$ cat src/rtl/if_stage_pkg.sv
// Shared types and constants for the instruction fetch stage.
package if_stage_pkg;

  typedef enum logic [1:0] {
    FILL = 2'd0,
    RUN  = 2'd1,
    HOLD = 2'd2
  } fetch_state_t;

  localparam logic [31:0] RESET_PC        = 32'h0000_0000;
  localparam logic [31:0] NOP_INST        = 32'h0000_0000;
  localparam logic [15:0] FETCH_COUNT_MAX = 16'hFFFF;

  function automatic logic [31:0] align_word(input logic [31:0] addr);
    return {addr[31:2], 2'b00};
  endfunction

endpackage

$ cat src/rtl/if_id_reg.sv
// IF/ID pipeline register: reset > flush (bubble, pc kept) > hold > load.
module if_id_reg
  import if_stage_pkg::*;
#(
  parameter logic [31:0] NOP_INST = if_stage_pkg::NOP_INST
) (
  input  logic        clk,
  input  logic        rst,
  input  logic        flush,
  input  logic        hold,
  input  logic [31:0] load_inst,
  input  logic [31:0] load_pc,
  input  logic        load_valid,
  output logic [31:0] inst,
  output logic [31:0] pc,
  output logic        valid
);

  always_ff @(posedge clk) begin
    if (rst) begin
      inst  <= NOP_INST;
      pc    <= '0;
      valid <= 1'b0;
    end else if (flush) begin
      inst  <= NOP_INST;
      valid <= 1'b0;
    end else if (!hold) begin
      inst  <= load_inst;
      pc    <= load_pc;
      valid <= load_valid;
    end
  end

endmodule

$ cat src/rtl/if_stage.sv
// Instruction fetch stage for a synchronous-read instruction memory,
// with stall, redirect and a saturating delivered-instruction counter.
module if_stage
  import if_stage_pkg::*;
#(
  parameter logic [31:0] RESET_PC = if_stage_pkg::RESET_PC,
  parameter logic [31:0] NOP_INST = if_stage_pkg::NOP_INST
) (
  input  logic        clk,
  input  logic        rst,
  output logic [31:0] inst_addr,
  input  logic [31:0] inst,
  input  logic        stall,
  input  logic        redirect,
  input  logic [31:0] redirect_pc,
  output logic [31:0] pc_IF,
  output logic [31:0] pc_ID,
  output logic [31:0] inst_ID,
  output logic        valid_ID,
  output logic [15:0] fetch_count
);

  logic [31:0]  pc_q;
  logic [31:0]  fetch_pc_q;
  logic [31:0]  hold_inst_q;
  logic [15:0]  fetch_count_q;
  fetch_state_t state_q;

  logic [31:0]  next_inst;
  logic         next_valid;

  // While stalled the memory keeps reading pc, so the in-flight word is
  // only recoverable from hold_inst once the stall began in RUN.
  always_comb begin
    next_inst  = (state_q == HOLD) ? hold_inst_q : inst;
    next_valid = (state_q != FILL);
  end

  always_ff @(posedge clk) begin
    if (rst) begin
      pc_q          <= RESET_PC;
      fetch_pc_q    <= RESET_PC;
      hold_inst_q   <= '0;
      fetch_count_q <= '0;
      state_q       <= FILL;
    end else if (redirect) begin
      pc_q    <= align_word(redirect_pc);
      state_q <= FILL;
    end else if (stall) begin
      if (state_q == RUN) begin
        hold_inst_q <= inst;
        state_q     <= HOLD;
      end
    end else begin
      fetch_pc_q <= pc_q;
      pc_q       <= pc_q + 32'd4;
      state_q    <= RUN;
      if (next_valid && fetch_count_q != FETCH_COUNT_MAX)
        fetch_count_q <= fetch_count_q + 16'd1;
    end
  end

  if_id_reg #(
    .NOP_INST(NOP_INST)
  ) u_if_id_reg (
    .clk       (clk),
    .rst       (rst),
    .flush     (redirect),
    .hold      (stall),
    .load_inst (next_inst),
    .load_pc   (fetch_pc_q),
    .load_valid(next_valid),
    .inst      (inst_ID),
    .pc        (pc_ID),
    .valid     (valid_ID)
  );

  assign inst_addr   = pc_q;
  assign pc_IF       = pc_q;
  assign fetch_count = fetch_count_q;

endmodule

$ cat config.mk
export PLATFORM = ihp-sg13g2
export DESIGN_NAME = if_stage
export DESIGN_NICKNAME = d
export VERILOG_FILES = /design/src/rtl/if_stage_pkg.sv /design/src/rtl/if_id_reg.sv /design/src/rtl/if_stage.sv
export SDC_FILE = /design/constraint.sdc
export NUM_CORES = 1
export LEC_CHECK = 0
export ABC_AREA = 1
export BUFFER_PORTS_ARGS = -buffer_cell sg13g2_buf_2
export CAP_MARGIN = 10
export CORE_MARGIN = 22
export CORE_UTILIZATION = 50
export CTS_CLUSTER_SIZE = 7
export DETAILED_ROUTE_END_ITERATION = 6
export PLACE_DENSITY = 0.83
export SLEW_MARGIN = 20
export SYNTH_ARGS = -nofsm -noshare
export SYNTH_HDL_FRONTEND = slang
export SYNTH_SLANG_ARGS = --single-unit
$ cat constraint.sdc
create_clock -name clk -period 4 [get_ports clk]
set_input_delay 0.4 -clock clk [delete_from_list [all_inputs] [get_ports clk]]
set_output_delay 0.4 -clock clk [all_outputs]
set_load 0.02 [all_outputs]
; Word level (Yosys, flattened, before mapping)
; Index checks and enable logic that the tools add are counted.
[word_totals]
out_inout_bits = 145
ff_bits = 179
[op_classes]
n_reduce_logical = 7
addsub = 2
n_eq_ne = 5
bitwise = 2
mux = 5
[ops]
columns = op, count
row1 = $mux W32, 3
row2 = $add A32 B3 Y32 const B, 1
row3 = $add A16 B1 Y16 const B, 1
row4 = $ne A16 B16 Y1 const B, 1
row5 = $reduce_and A3 Y1, 2
row6 = $ne A2 B1 Y1 const B, 2
row7 = $reduce_or A3 Y1, 1
row8 = $eq A2 B1 Y1 const B, 1
row9 = $eq A2 B2 Y1 const B, 1
row10 = $mux W1, 2
row11 = $not A1 Y1, 2
row12 = $reduce_and A2 Y1, 1
row13 = $reduce_bool A2 Y1, 1
row14 = $reduce_or A2 Y1, 1
row15 = $logic_and A1 B1 Y1, 1

; Depth between registers and ports, before layout
; Gate-level depths: netlist of run 1.
[logic_depth]
depth_word = 3
mapped_depth = 20

; Cells and area by module
; From an unflattened synthesis of run 1, not the netlist that was laid out.
[unflattened]
hier_cells = 1039
area_unflattened_um2 = 15775.1
[by_module_without_submodules]
columns = mod, cells_per_inst, instances, area_per_inst_um2
row1 = if_stage, 689, 1, 10090.6
row2 = if_id_reg, 350, 1, 5684.5

; Worst setup path before layout of run 1
; OpenSTA, ideal clock, no wires.
[synth_timing]
kind = reg-to-reg
startpoint = register pc_q[3] (netlist: inst_addr[3])
endpoint = register pc_q[31] (netlist: inst_addr[31])
arrival_time_ns = 2.063
period_less_slack_ns = 2.189
path_stages_with_launch = 16
required_ns = 3.874
setup_slack_ns = 1.811
n_path_buf = 0
path_cell_list = dfrbpq_1 -> nand2_2 -> nor3_2 -> nand4_1 -> nor3_2 -> nand4_1 -> nor3_2 -> nand4_1 -> nor3_2 -> nand4_1 -> nor3_2 -> nand4_1 -> nand2_2 -> nand2_2 -> nand2_1 -> a21oi_2
[synth_via]
elab_chain_len = 3
[synth_lines]
columns = element, line_no
row1 = start: declaration, if_stage.sv:23  ; logic [31:0] pc_q;
row2 = start signal: assignment, if_stage.sv:47  ; pc_q <= align_word(redirect_pc);
row3 = start signal: assignment, if_stage.sv:56  ; pc_q <= pc_q + 32'd4;
row4 = $add A32 B3 Y32, if_stage.sv:56
row5 = $mux W32, if_stage.sv:49  ; end else if (stall) begin
row6 = $mux W32, if_stage.sv:46  ; end else if (redirect) begin
; Every way passes these cells. The select of a mux whose other input is x is not followed.
; A chain may end at the register's enable or synchronous reset.

; Final worst setup path of run 1
[layout_timing]
startpoint = register pc_q[2] (netlist: inst_addr[2])
endpoint = register pc_q[31] (netlist: inst_addr[31])
; Same word-level chain as after synthesis.

==> flow_metrics.py, run 1 <==
metrics = {
    "worst_setup_path": {
        "r2r-end": "inst_addr[31]$_SDFFE_PP0P_",
        "start_kind": "flip-flop",
        "setup.worst_path.class": "reg2reg",
        "r2r_slack_ns": 1.28,
        "critPathRequiredTime_ns": 4.24,
        "rr_startpoint": "inst_addr[2]$_SDFFE_PP0P_",
        "path_max_fanout": 6,
        "crit_arrival_ns": 2.96,
        "crit_chain": "nand2_2 > nor3_2 > nand4_1 > nor3_2 > nand4_1 > nor3_2 > nand4_1 > nor3_2 > nand4_1 > nor3_2 > nand4_1 > nand2_2 > nand2_2 > nand2_1 > a21oi_2",
        "slowest_delay_ns": 0.28,
        "crit_path_end_kind": "flip-flop",
        "reg2reg_depth": 15,
        "cp_slowest_cell": "nand4_1",
    },
    "timing": {
        "final.setup_skew_ns": 0.00737,
        "finalSetupViolCount": 0,
        "fin_tns_setup_ns": 0,
        "period_needed_ns": 2.72,
        "drv_fanout": 1,
        "final-max-slew-violation-count": 0,
        "timing.hold.ws_ns": 0.241,
        "rsz0062_at_grt": "no",
        "fin_crit_sh_pct": 68.0,
        "clock.fmax_ghz": 0.367,
        "slew_headroom_pct": 88.8,
        "worstMarginPinSlew_ns": 0.281,
        "finalHoldViolations": 0,
    },
    "drt": {
        "route.detailed.vias_per_inst": 5.27,
        "top_layer": "Metal4",
        "drc": 0,
        "wl_per_cell_um": 22.6,
        "wl_metal3_um": 14100,
        "wl_metal2_um": 16500,
        "wl_metal4_um": 885,
        "dr.pass1.iters": 5,
        "ant_nets": 0,
        "postRouteWirelength_um": 31400,
        "vias": 7314,
        "drt_iter0_markers": 426,
    },
    "yosys": {
        "ys.warnings.count": 1,
        "yosys_register_bits": 173,
        "postSynthAreaPerCell_sq_um": 15.5,
        "synth_cells": 957,
        "ys_seq_area_share_pct": 57.3,
        "synthDistinctLibCells": 25,
        "syn-cell-area_sq_um": 14800,
    },
    "die": {
        "initial_core_util_pct": 50.6,
        "die-area_sq_um": 46700,
        "die_w_um": 216,
        "die_y_um": 216,
        "core_sq_um": 29200,
        "io_pins": 213,
        "nWellTaps": 0,
        "core.rowCount": 45,
    },
    "clocking": {
        "clk_latency_ns": 0.37,
        "postCtsHoldBufs": 0,
        "postCtsSetupRepairBufs": 0,
        "numCtsBuffers": 49,
        "clock_path_buffers": 3,
        "cts.htree.levels": 5,
        "clock_sinks": 173,
        "cts_resized": 0,
        "cts_tree": "built",
        "clk_pin_slew_ns": 0.03,
        "cts_root_buf": "buf_8",
    },
    "global_routing": {
        "grt_overflow_total": 0,
        "grt.total_usage_pct": 8.98,
        "antenna_found_initial": 0,
        "grt_pass1_wl_um": 49400,
        "grt_pass1_vias": 7495,
        "grt_max_degree": 17,
    },
    "min_path": {
        "hp-start": "rst",
        "min_to": "inst_addr[25]$_SDFFE_PP0P_",
        "hold_path.class": "in2reg",
        "whs_path_depth": 2,
    },
    "layout": {
        "drive_gt1_share_pct": 19.1,
        "layout.nets": 1446,
        "multi_input_area_sq_um": 4970,
        "areaGrowthSynthToFinish_pct": 31.3,
        "antennaDiodeCount": 0,
        "fillCellCount": 1394,
        "regArea_sq_um": 8480,
    },
    "place": {
        "portBuffers": 204,
        "dp_hpwl_um": 24800,
        "place_congestion": 0.587,
    },
    "run": {
        "maxCapViolCount": 0,
    },
    "power": {
        "vdd_drop_max_mv": 3.36,
        "pwr_density_cell_nw_per_um2": 232,
        "cellLeakagePower_nw": 742,
    },
    "run_status": {
        "status": "complete, but fails checks",
        "violations": "fanout limit",
    },
}
-- how the worst max path moves through the flow --
stage | start | end | slack, ns | depth (start not counted)
6_report | inst_addr[2]$_SDFFE_PP0P_ | inst_addr[31]$_SDFFE_PP0P_ | 1.28 | 15
5_1_grt | inst_addr[3]$_SDFFE_PP0P_ | inst_addr[31]$_SDFFE_PP0P_ | 0.99 | 15
4_1_cts | inst_addr[2]$_SDFFE_PP0P_ | inst_addr[31]$_SDFFE_PP0P_ | 1.26 | 15
3_5_place_dp | inst_addr[3]$_SDFFE_PP0P_ | inst_addr[31]$_SDFFE_PP0P_ | 1.28 | 15
3_3_place_gp | inst_addr[3]$_SDFFE_PP0P_ | inst_addr[31]$_SDFFE_PP0P_ | 1.42 | 15
2_1_floorplan | inst_addr[3]$_SDFFE_PP0P_ | inst_addr[31]$_SDFFE_PP0P_ | 1.81 | 15
-- layout make-up --
cell class                      instances  share of cell area (%)
Multi-Input combinational cell        568                    25.6
Tie cell                              179                    6.68
Clock buffer                           49                    7.74
Timing Repair Buffer                  293                    12.8
Clock inverter                         13                   0.364
Inverter                              114                    3.20
Sequential cell                       173                    43.6
-- power breakdown --
group	internal, mW	switching [mW]	total, mW
clock	1.20	0.559	1.75
sequential	2.43	0.0316	2.46
combinational	0.0981	0.185	0.284
total	3.72	0.776	4.50
-- layer usage --
metal	up-vias	global-route usage, %
Metal5	-	0
Metal4	0	0
Metal3	145	14.4
Metal2	3217	22.4
Metal1	3952	-
-- synthesized netlist by cell type, drive strengths merged --
cell type / number / area share, %
tiehi: 1 / 0.049
nor3: 55 / 3.6
nand2: 75 / 3.8
inv: 114 / 4.2
nand3: 26 / 1.6
a22oi: 30 / 2.2
or2: 1 / 0.074
and4: 1 / 0.098
a221oi: 1 / 0.098
tielo: 1 / 0.049
o21ai: 124 / 7.6
and3: 1 / 0.086
nand2b: 3 / 0.18
nand4: 5 / 0.37
nor2b: 11 / 0.67
nor2: 105 / 5.2
buf: 100 / 4.9
a21oi: 129 / 7.9
nand3b: 1 / 0.086
dfrbpq: 173 / 57
-- state kept, by name, indices dropped and copies added, names as in the netlist --
register / count
inst_addr: 30
fetch_count: 16
state_q: 2
hold_inst_q: 32
u_if_id_reg.pc: 30
u_if_id_reg.inst: 32
fetch_pc_q: 30
u_if_id_reg.valid: 1
-- kinds of logic (layout without fill, tap and decap cells) --
| group | after synthesis | after routing | share of synthesized area (%) |
|---|---|---|---|
| buffers and inverters | 214 | 469 | 9.11 |
| flip-flops | 173 | 173 | 57.3 |
| AND/OR/NAND/NOR | 284 | 284 | 15.7 |
| other | 2 | 179 | 0.0981 |
| AO/OA/AOI/OAI | 284 | 284 | 17.8 |
-- cells in the final DEF, fill, tap and decap left out, types with 3 or more instances in the layout --
cell / count
buf_2: 204
dfrbpq_1: 173
tiehi: 173
a21oi_1: 128
inv_1: 126
o21ai_1: 124
nor2_1: 104
buf_1: 89
nand2_1: 72
nor3_1: 50
buf_8: 33
a22oi_1: 30
nand3_1: 26
buf_16: 16
nor2b_1: 11
tielo: 6
nor3_2: 5
nand4_1: 5
nand2_2: 3
nand2b_1: 3
-- metrics by stage --
step                      utilization, %  cells  cell area (sq um)  power (mW)  worst slack (ns)
after global routing                66.5   1389              19400        4.64             0.985
after floorplan                        -   1134              16100        2.65              1.81
after detailed placement            61.1   1327              17900        2.76              1.28
after global placement              61.1   1327              17900        2.75              1.42
after CTS                           66.5   1389              19400        4.52              1.26
final                               66.5   1389              19400        4.50              1.28
-- worst max-delay path: cells and delay by family, from the launching register on --
| family | cells | cell delay (ns) |
|---|---|---|
| AND/OR/NAND/NOR | 14 | 2.29 |
| flip-flops | 1 | 0.25 |
| AO/OA/AOI/OAI | 1 | 0.05 |
Note: power is estimated with default switching activity, not from simulation.
==> inputs of run 2 (changes only) <==
Clock period 4 ns to 2.7 ns, I/O delays scaled along.
==> run 2 against run 1 <==
Effect of this change: final area grew 0.34%; highest routed layer unchanged; the run still ends with fanout limit unresolved; count of clock-buffer cells in the layout is the same; die area is the same; largest cell class unchanged; hold slack lost 0.13 ns.
==> flow_metrics.py, run 2 (same netlist as run 1, synthesis figures left out) <==
metrics = {
    "clocking": {
        "cts.htree.levels": 5,
        "cts_resized": 0,
        "clk_pin_slew_ns": 0.03,
        "cts_tree": "built",
        "postCtsHoldBufs": 0,
        "cts_root_buf": "buf_8",
        "clock_path_buffers": 3,
        "numCtsBuffers": 49,
        "clock_sinks": 173,
        "clk_latency_ns": 0.37,
        "postCtsSetupRepairBufs": 0,
    },
    "die": {
        "die-area_sq_um": 46700,
        "nWellTaps": 0,
        "die_w_um": 216,
        "die_y_um": 216,
        "core.rowCount": 45,
        "initial_core_util_pct": 50.6,
        "io_pins": 213,
        "core_sq_um": 29200,
    },
    "global_routing": {
        "grt.total_usage_pct": 8.99,
        "metal3_usage_pct": 14.1,
        "grt_pass1_vias": 7349,
        "grt_max_degree": 17,
        "grt_overflow_total": 0,
        "top_usage_layer": "Metal2",
        "grt_pass1_wl_um": 49100,
        "grt_use_metal2_pct": 22.5,
        "globalRoutemetal4Util_pct": 0.301,
        "antenna_found_initial": 0,
    },
    "worst_setup_path": {
        "path_max_fanout": 6,
        "setup.worst_path.class": "reg2reg",
        "r2r_slack_ns": 0.22,
        "start_kind": "flip-flop",
        "r2r-end": "inst_addr[28]$_SDFFE_PP0P_",
        "crit_path_end_kind": "flip-flop",
        "crit_arrival_ns": 2.71,
        "reg2reg_depth": 19,
        "critPathRequiredTime_ns": 2.94,
        "rr_startpoint": "inst_addr[3]$_SDFFE_PP0P_",
    },
    "drt": {
        "dr.pass1.iters": 4,
        "drc": 0,
        "wl_per_cell_um": 22.9,
        "postRouteWirelength_um": 32000,
        "vias": 7356,
        "route.detailed.vias_per_inst": 5.27,
        "drt_iter0_markers": 374,
        "ant_nets": 0,
    },
    "run_status": {
        "violations": "fanout limit",
        "status": "complete, but fails checks",
    },
    "place": {
        "dp_hpwl_um": 25200,
        "portBuffers": 204,
        "place_congestion": 0.590,
        "place_ws_ns": 0.0323,
    },
    "layout": {
        "areaGrowthSynthToFinish_pct": 31.7,
        "final_cell_mix": "buf_2, dfrbpq_1, tiehi, a21oi_1, inv_1",
        "multi_input_area_sq_um": 4970,
        "drive_gt1_share_pct": 19.3,
        "antennaDiodeCount": 0,
        "regArea_sq_um": 8480,
        "top_regs": "hold_inst_q (32), u_if_id_reg.inst (32)",
        "fillCellCount": 1432,
        "layout.nets": 1453,
        "final_common_cell": "buf_2",
    },
    "min_path": {
        "hp-start": "inst[21]",
        "whs_path_depth": 3,
        "hold_path.class": "in2reg",
        "min_to": "hold_inst_q[21]$_SDFFE_PP0P_",
    },
    "timing": {
        "final-max-slew-violation-count": 0,
        "finalSetupViolCount": 0,
        "timing.final.ws_setup_ns": 0.221,
        "timing.hold.ws_ns": 0.112,
        "clock.fmax_ghz": 0.403,
        "final.setup_skew_ns": 0.00591,
        "fin_tns_setup_ns": 0,
        "slew_headroom_pct": 86.8,
        "worstMarginPinSlew_ns": 0.330,
        "drv_fanout": 1,
        "finalHoldViolations": 0,
        "fin_crit_sh_pct": 91.8,
        "period_needed_ns": 2.48,
    },
    "run": {
        "maxCapViolCount": 0,
    },
    "power": {
        "p_total_mw": 6.68,
        "vdd_drop_max_mv": 5.38,
        "pwr_density_cell_nw_per_um2": 343,
        "cellLeakagePower_nw": 731,
    },
}
==> run 2: cell types whose count changed in the layout (fill, tap and decap cells not counted) <==
| cell | previous run | this run |
|---|---|---|
| buf_2 | 204 | 208 |
| buf_1 | 89 | 91 |
| buf_4 | 0 | 1 |
==> run 2: report_power, final <==
group	internal [mW]	switching, mW
logic	0.146	0.278
clock network	1.77	0.836
registers	3.60	0.0463
==> run 2: through the flow <==
step | utilization [%] | std cells | area, sq um
global route | 66.7 | 1396 | 19500
global placement | 61.1 | 1327 | 17900
finish | 66.7 | 1396 | 19500
CTS | 66.5 | 1389 | 19400
floorplan | - | 1134 | 16100
detailed placement | 61.1 | 1327 | 17900
==> run 2: worst max-delay path by stage <==
stage	from	endpoint	slack, ns	depth (start not counted)
2_1_floorplan	inst_addr[3]$_SDFFE_PP0P_	inst_addr[31]$_SDFFE_PP0P_	0.51	15
3_3_place_gp	inst_addr[3]$_SDFFE_PP0P_	inst_addr[31]$_SDFFE_PP0P_	0.20	14
3_5_place_dp	inst_addr[2]$_SDFFE_PP0P_	inst_addr[31]$_SDFFE_PP0P_	0.03	14
4_1_cts	inst_addr[2]$_SDFFE_PP0P_	inst_addr[31]$_SDFFE_PP0P_	0.02	14
5_1_grt	inst_addr[2]$_SDFFE_PP0P_	inst_addr[28]$_SDFFE_PP0P_	-0.01	19
6_report	inst_addr[3]$_SDFFE_PP0P_	inst_addr[28]$_SDFFE_PP0P_	0.22	19
==> run 2: layout make-up <==
class	count	share of cell area [%]
Inverter	114	3.19
Clock buffer	49	7.71
Clock inverter	13	0.363
Sequential cell	173	43.5
Tie cell	179	6.66
Timing Repair Buffer	300	13.1
Multi-Input combinational cell	568	25.5
==> run 2: critical path: stages (launching register included) <==
cell and delay, ns:
dfrbpq_1 0.23, nand2_2 0.12, nor3_2 0.11, nand4_1 0.14, buf_2 0.13, nor3_2 0.11, nand4_1 0.12, buf_2 0.12
nor3_2 0.12, nand4_1 0.23, nor3_2 0.13, nand4_1 0.11, buf_2 0.11, nor3_2 0.10, inv_2 0.07, nor2_2 0.08
nand2_1 0.10, nand2_1 0.05, nand3_1 0.07, a21oi_1 0.09
==> run 2: routing by layer <==
layer	wire [um]	part of all wire, %
Metal5	0	0
Metal4	1070	3.4
Metal3	14000	44
Metal2	16900	53
==> inputs of run 3 (changes only) <==
Settings changed: CORE_UTILIZATION 50 to 32, PLACE_DENSITY 0.83 to 0.59.
Clock period 2.7 ns to 2.73 ns, I/O delays scaled along.
==> run 3 against run 2 <==
Effect of this change: the flow still finishes with violations (fanout limit); sequential cell count did not move; critical endpoint is now inst_addr[31]$_SDFFE_PP0P_; routed wire length is 2.8% higher; die area rose by 44%; sequential power decreased by 1%.
==> flow_metrics.py, run 3 (same netlist as run 1, synthesis figures left out) <==
metrics = {
    "run_status": {
        "status": "complete, but fails checks",
        "violations": "fanout limit",
    },
    "clocking": {
        "clock_sinks": 173,
        "postCtsHoldBufs": 0,
        "cts_tree": "built",
        "clock_path_buffers": 3,
        "cts.htree.levels": 5,
        "cts_resized": 0,
        "postCtsSetupRepairBufs": 0,
        "clk_latency_ns": 0.37,
        "cts_root_buf": "buf_8",
        "clk_pin_slew_ns": 0.03,
        "numCtsBuffers": 49,
    },
    "worst_setup_path": {
        "startpoint": "inst_addr[4]$_SDFFE_PP0P_",
        "path_max_fanout": 4,
        "reg2reg_depth": 14,
        "r2r-end": "inst_addr[31]$_SDFFE_PP0P_",
        "critPathCapture": "inst_addr[31]$_SDFFE_PP0P_",
        "crit_path_end_kind": "flip-flop",
        "critPathRequiredTime_ns": 2.98,
        "start_kind": "flip-flop",
        "rr_startpoint": "inst_addr[4]$_SDFFE_PP0P_",
        "r2r_slack_ns": 0.25,
        "setup.worst_path.class": "reg2reg",
        "crit_arrival_ns": 2.73,
    },
    "die": {
        "initial_core_util_pct": 32.6,
        "die-area_sq_um": 67100,
        "nWellTaps": 0,
        "die_y_um": 259,
        "core.rowCount": 56,
        "core_sq_um": 45400,
        "io_pins": 213,
        "die_w_um": 259,
    },
    "layout": {
        "multi_input_area_sq_um": 4970,
        "fin_util_pct": 42.9,
        "final_area_sq_um": 19500,
        "layout.nets": 1451,
        "antennaDiodeCount": 0,
        "final_cell_mix": "buf_2, dfrbpq_1, tiehi, a21oi_1, inv_1",
        "final_common_cell": "buf_2",
        "regArea_sq_um": 8480,
        "areaGrowthSynthToFinish_pct": 31.5,
        "fillCellCount": 2904,
        "drive_gt1_share_pct": 19.0,
        "top_regs": "hold_inst_q (32), u_if_id_reg.inst (32)",
    },
    "global_routing": {
        "grt.total_usage_pct": 6.53,
        "grt_overflow_total": 0,
        "grt_pass1_wl_um": 50000,
        "antenna_found_initial": 0,
        "grt_max_degree": 17,
        "grt_pass1_vias": 7509,
    },
    "timing": {
        "worstMarginPinSlew_ns": 0.241,
        "finalSetupViolCount": 0,
        "finalHoldViolations": 0,
        "fin_tns_setup_ns": 0,
        "fin_crit_sh_pct": 90.7,
        "clock.fmax_ghz": 0.404,
        "rsz0062_at_grt": "no",
        "final-max-slew-violation-count": 0,
        "slew_headroom_pct": 90.4,
        "drv_fanout": 1,
        "final.setup_skew_ns": 0.00521,
        "period_needed_ns": 2.48,
    },
    "drt": {
        "vias": 7096,
        "dr.pass1.iters": 4,
        "wl_per_cell_um": 23.6,
        "ant_nets": 0,
        "drc": 0,
        "postRouteWirelength_um": 32900,
        "route.detailed.vias_per_inst": 5.09,
        "drt_iter0_markers": 269,
    },
    "run": {
        "maxCapViolCount": 0,
    },
    "place": {
        "dp_hpwl_um": 26300,
        "portBuffers": 204,
        "place_congestion": 0.543,
        "placed_cell_area_sq_um": 17900,
    },
    "power": {
        "pwr_density_cell_nw_per_um2": 340,
        "cellLeakagePower_nw": 1700,
        "vdd_drop_max_mv": 4.40,
    },
    "min_path": {
        "hold_path.class": "in2reg",
    },
}
## run 3: cell types whose count changed in the layout (fill, tap and decap cells not counted)
cell	before	now
buf_4	1	0
buf_1	91	94
buf_2	208	204
## run 3: metal layers
layer / wire (um) / vias up / GRT usage [%]
Metal5: 0 / - / 0
Metal2: 17400 / 3094 / 15.7
Metal3: 15100 / 48 / 10.9
Metal1: - / 3954 / -
Metal4: 384 / 0 / 0.0460
## run 3: through the flow
stage	hold slack, ns	std cells	setup slack [ns]	total power, mW
global route	0.0635	1394	0.00378	6.86
global placement	0.271	1330	0.300	4.05
CTS	0.0693	1392	0.185	6.68
finish	0.0989	1394	0.254	6.61
floorplan	0.267	1134	0.541	3.88
detailed placement	0.275	1330	0.204	4.06
## run 3: worst min-delay path by stage
stage	endpoint	from	depth (start not counted)
2_1_floorplan	u_if_id_reg.pc[2]$_SDFFE_PP0P_	fetch_pc_q[2]$_SDFFE_PP0P_	2
3_3_place_gp	u_if_id_reg.pc[28]$_SDFFE_PP0P_	fetch_pc_q[28]$_SDFFE_PP0P_	2
3_5_place_dp	u_if_id_reg.pc[27]$_SDFFE_PP0P_	fetch_pc_q[27]$_SDFFE_PP0P_	2
4_1_cts	hold_inst_q[24]$_SDFFE_PP0P_	inst[24]	3
5_1_grt	hold_inst_q[23]$_SDFFE_PP0P_	inst[23]	3
6_report	inst_addr[31]$_SDFFE_PP0P_	rst	2
## run 3: critical path: stages, from the launching register on
cell      delay, ns
dfrbpq_1       0.22
inv_1          0.11
nor3_2         0.13
nand4_1        0.22
nor3_2         0.13
nand4_1        0.19
nor3_2         0.14
nand4_1        0.24
nor3_2         0.14
nand4_1        0.19
nor3_2         0.17
nand4_1        0.25
nor2b_1        0.10
nor2b_1        0.06
a21oi_2        0.06
## run 3: final cells by class
class | count | area share [%]
Clock buffer | 49 | 7.73
Clock inverter | 13 | 0.363
Inverter | 114 | 3.20
Multi-Input combinational cell | 568 | 25.5
Sequential cell | 173 | 43.5
Tie cell | 179 | 6.67
Timing Repair Buffer | 298 | 13.0
## run 3: power by group
part,internal [mW],switching [mW],total [mW]
Sequential,3.56,0.0465,3.61
Clock,1.75,0.836,2.59
Combinational,0.144,0.272,0.416
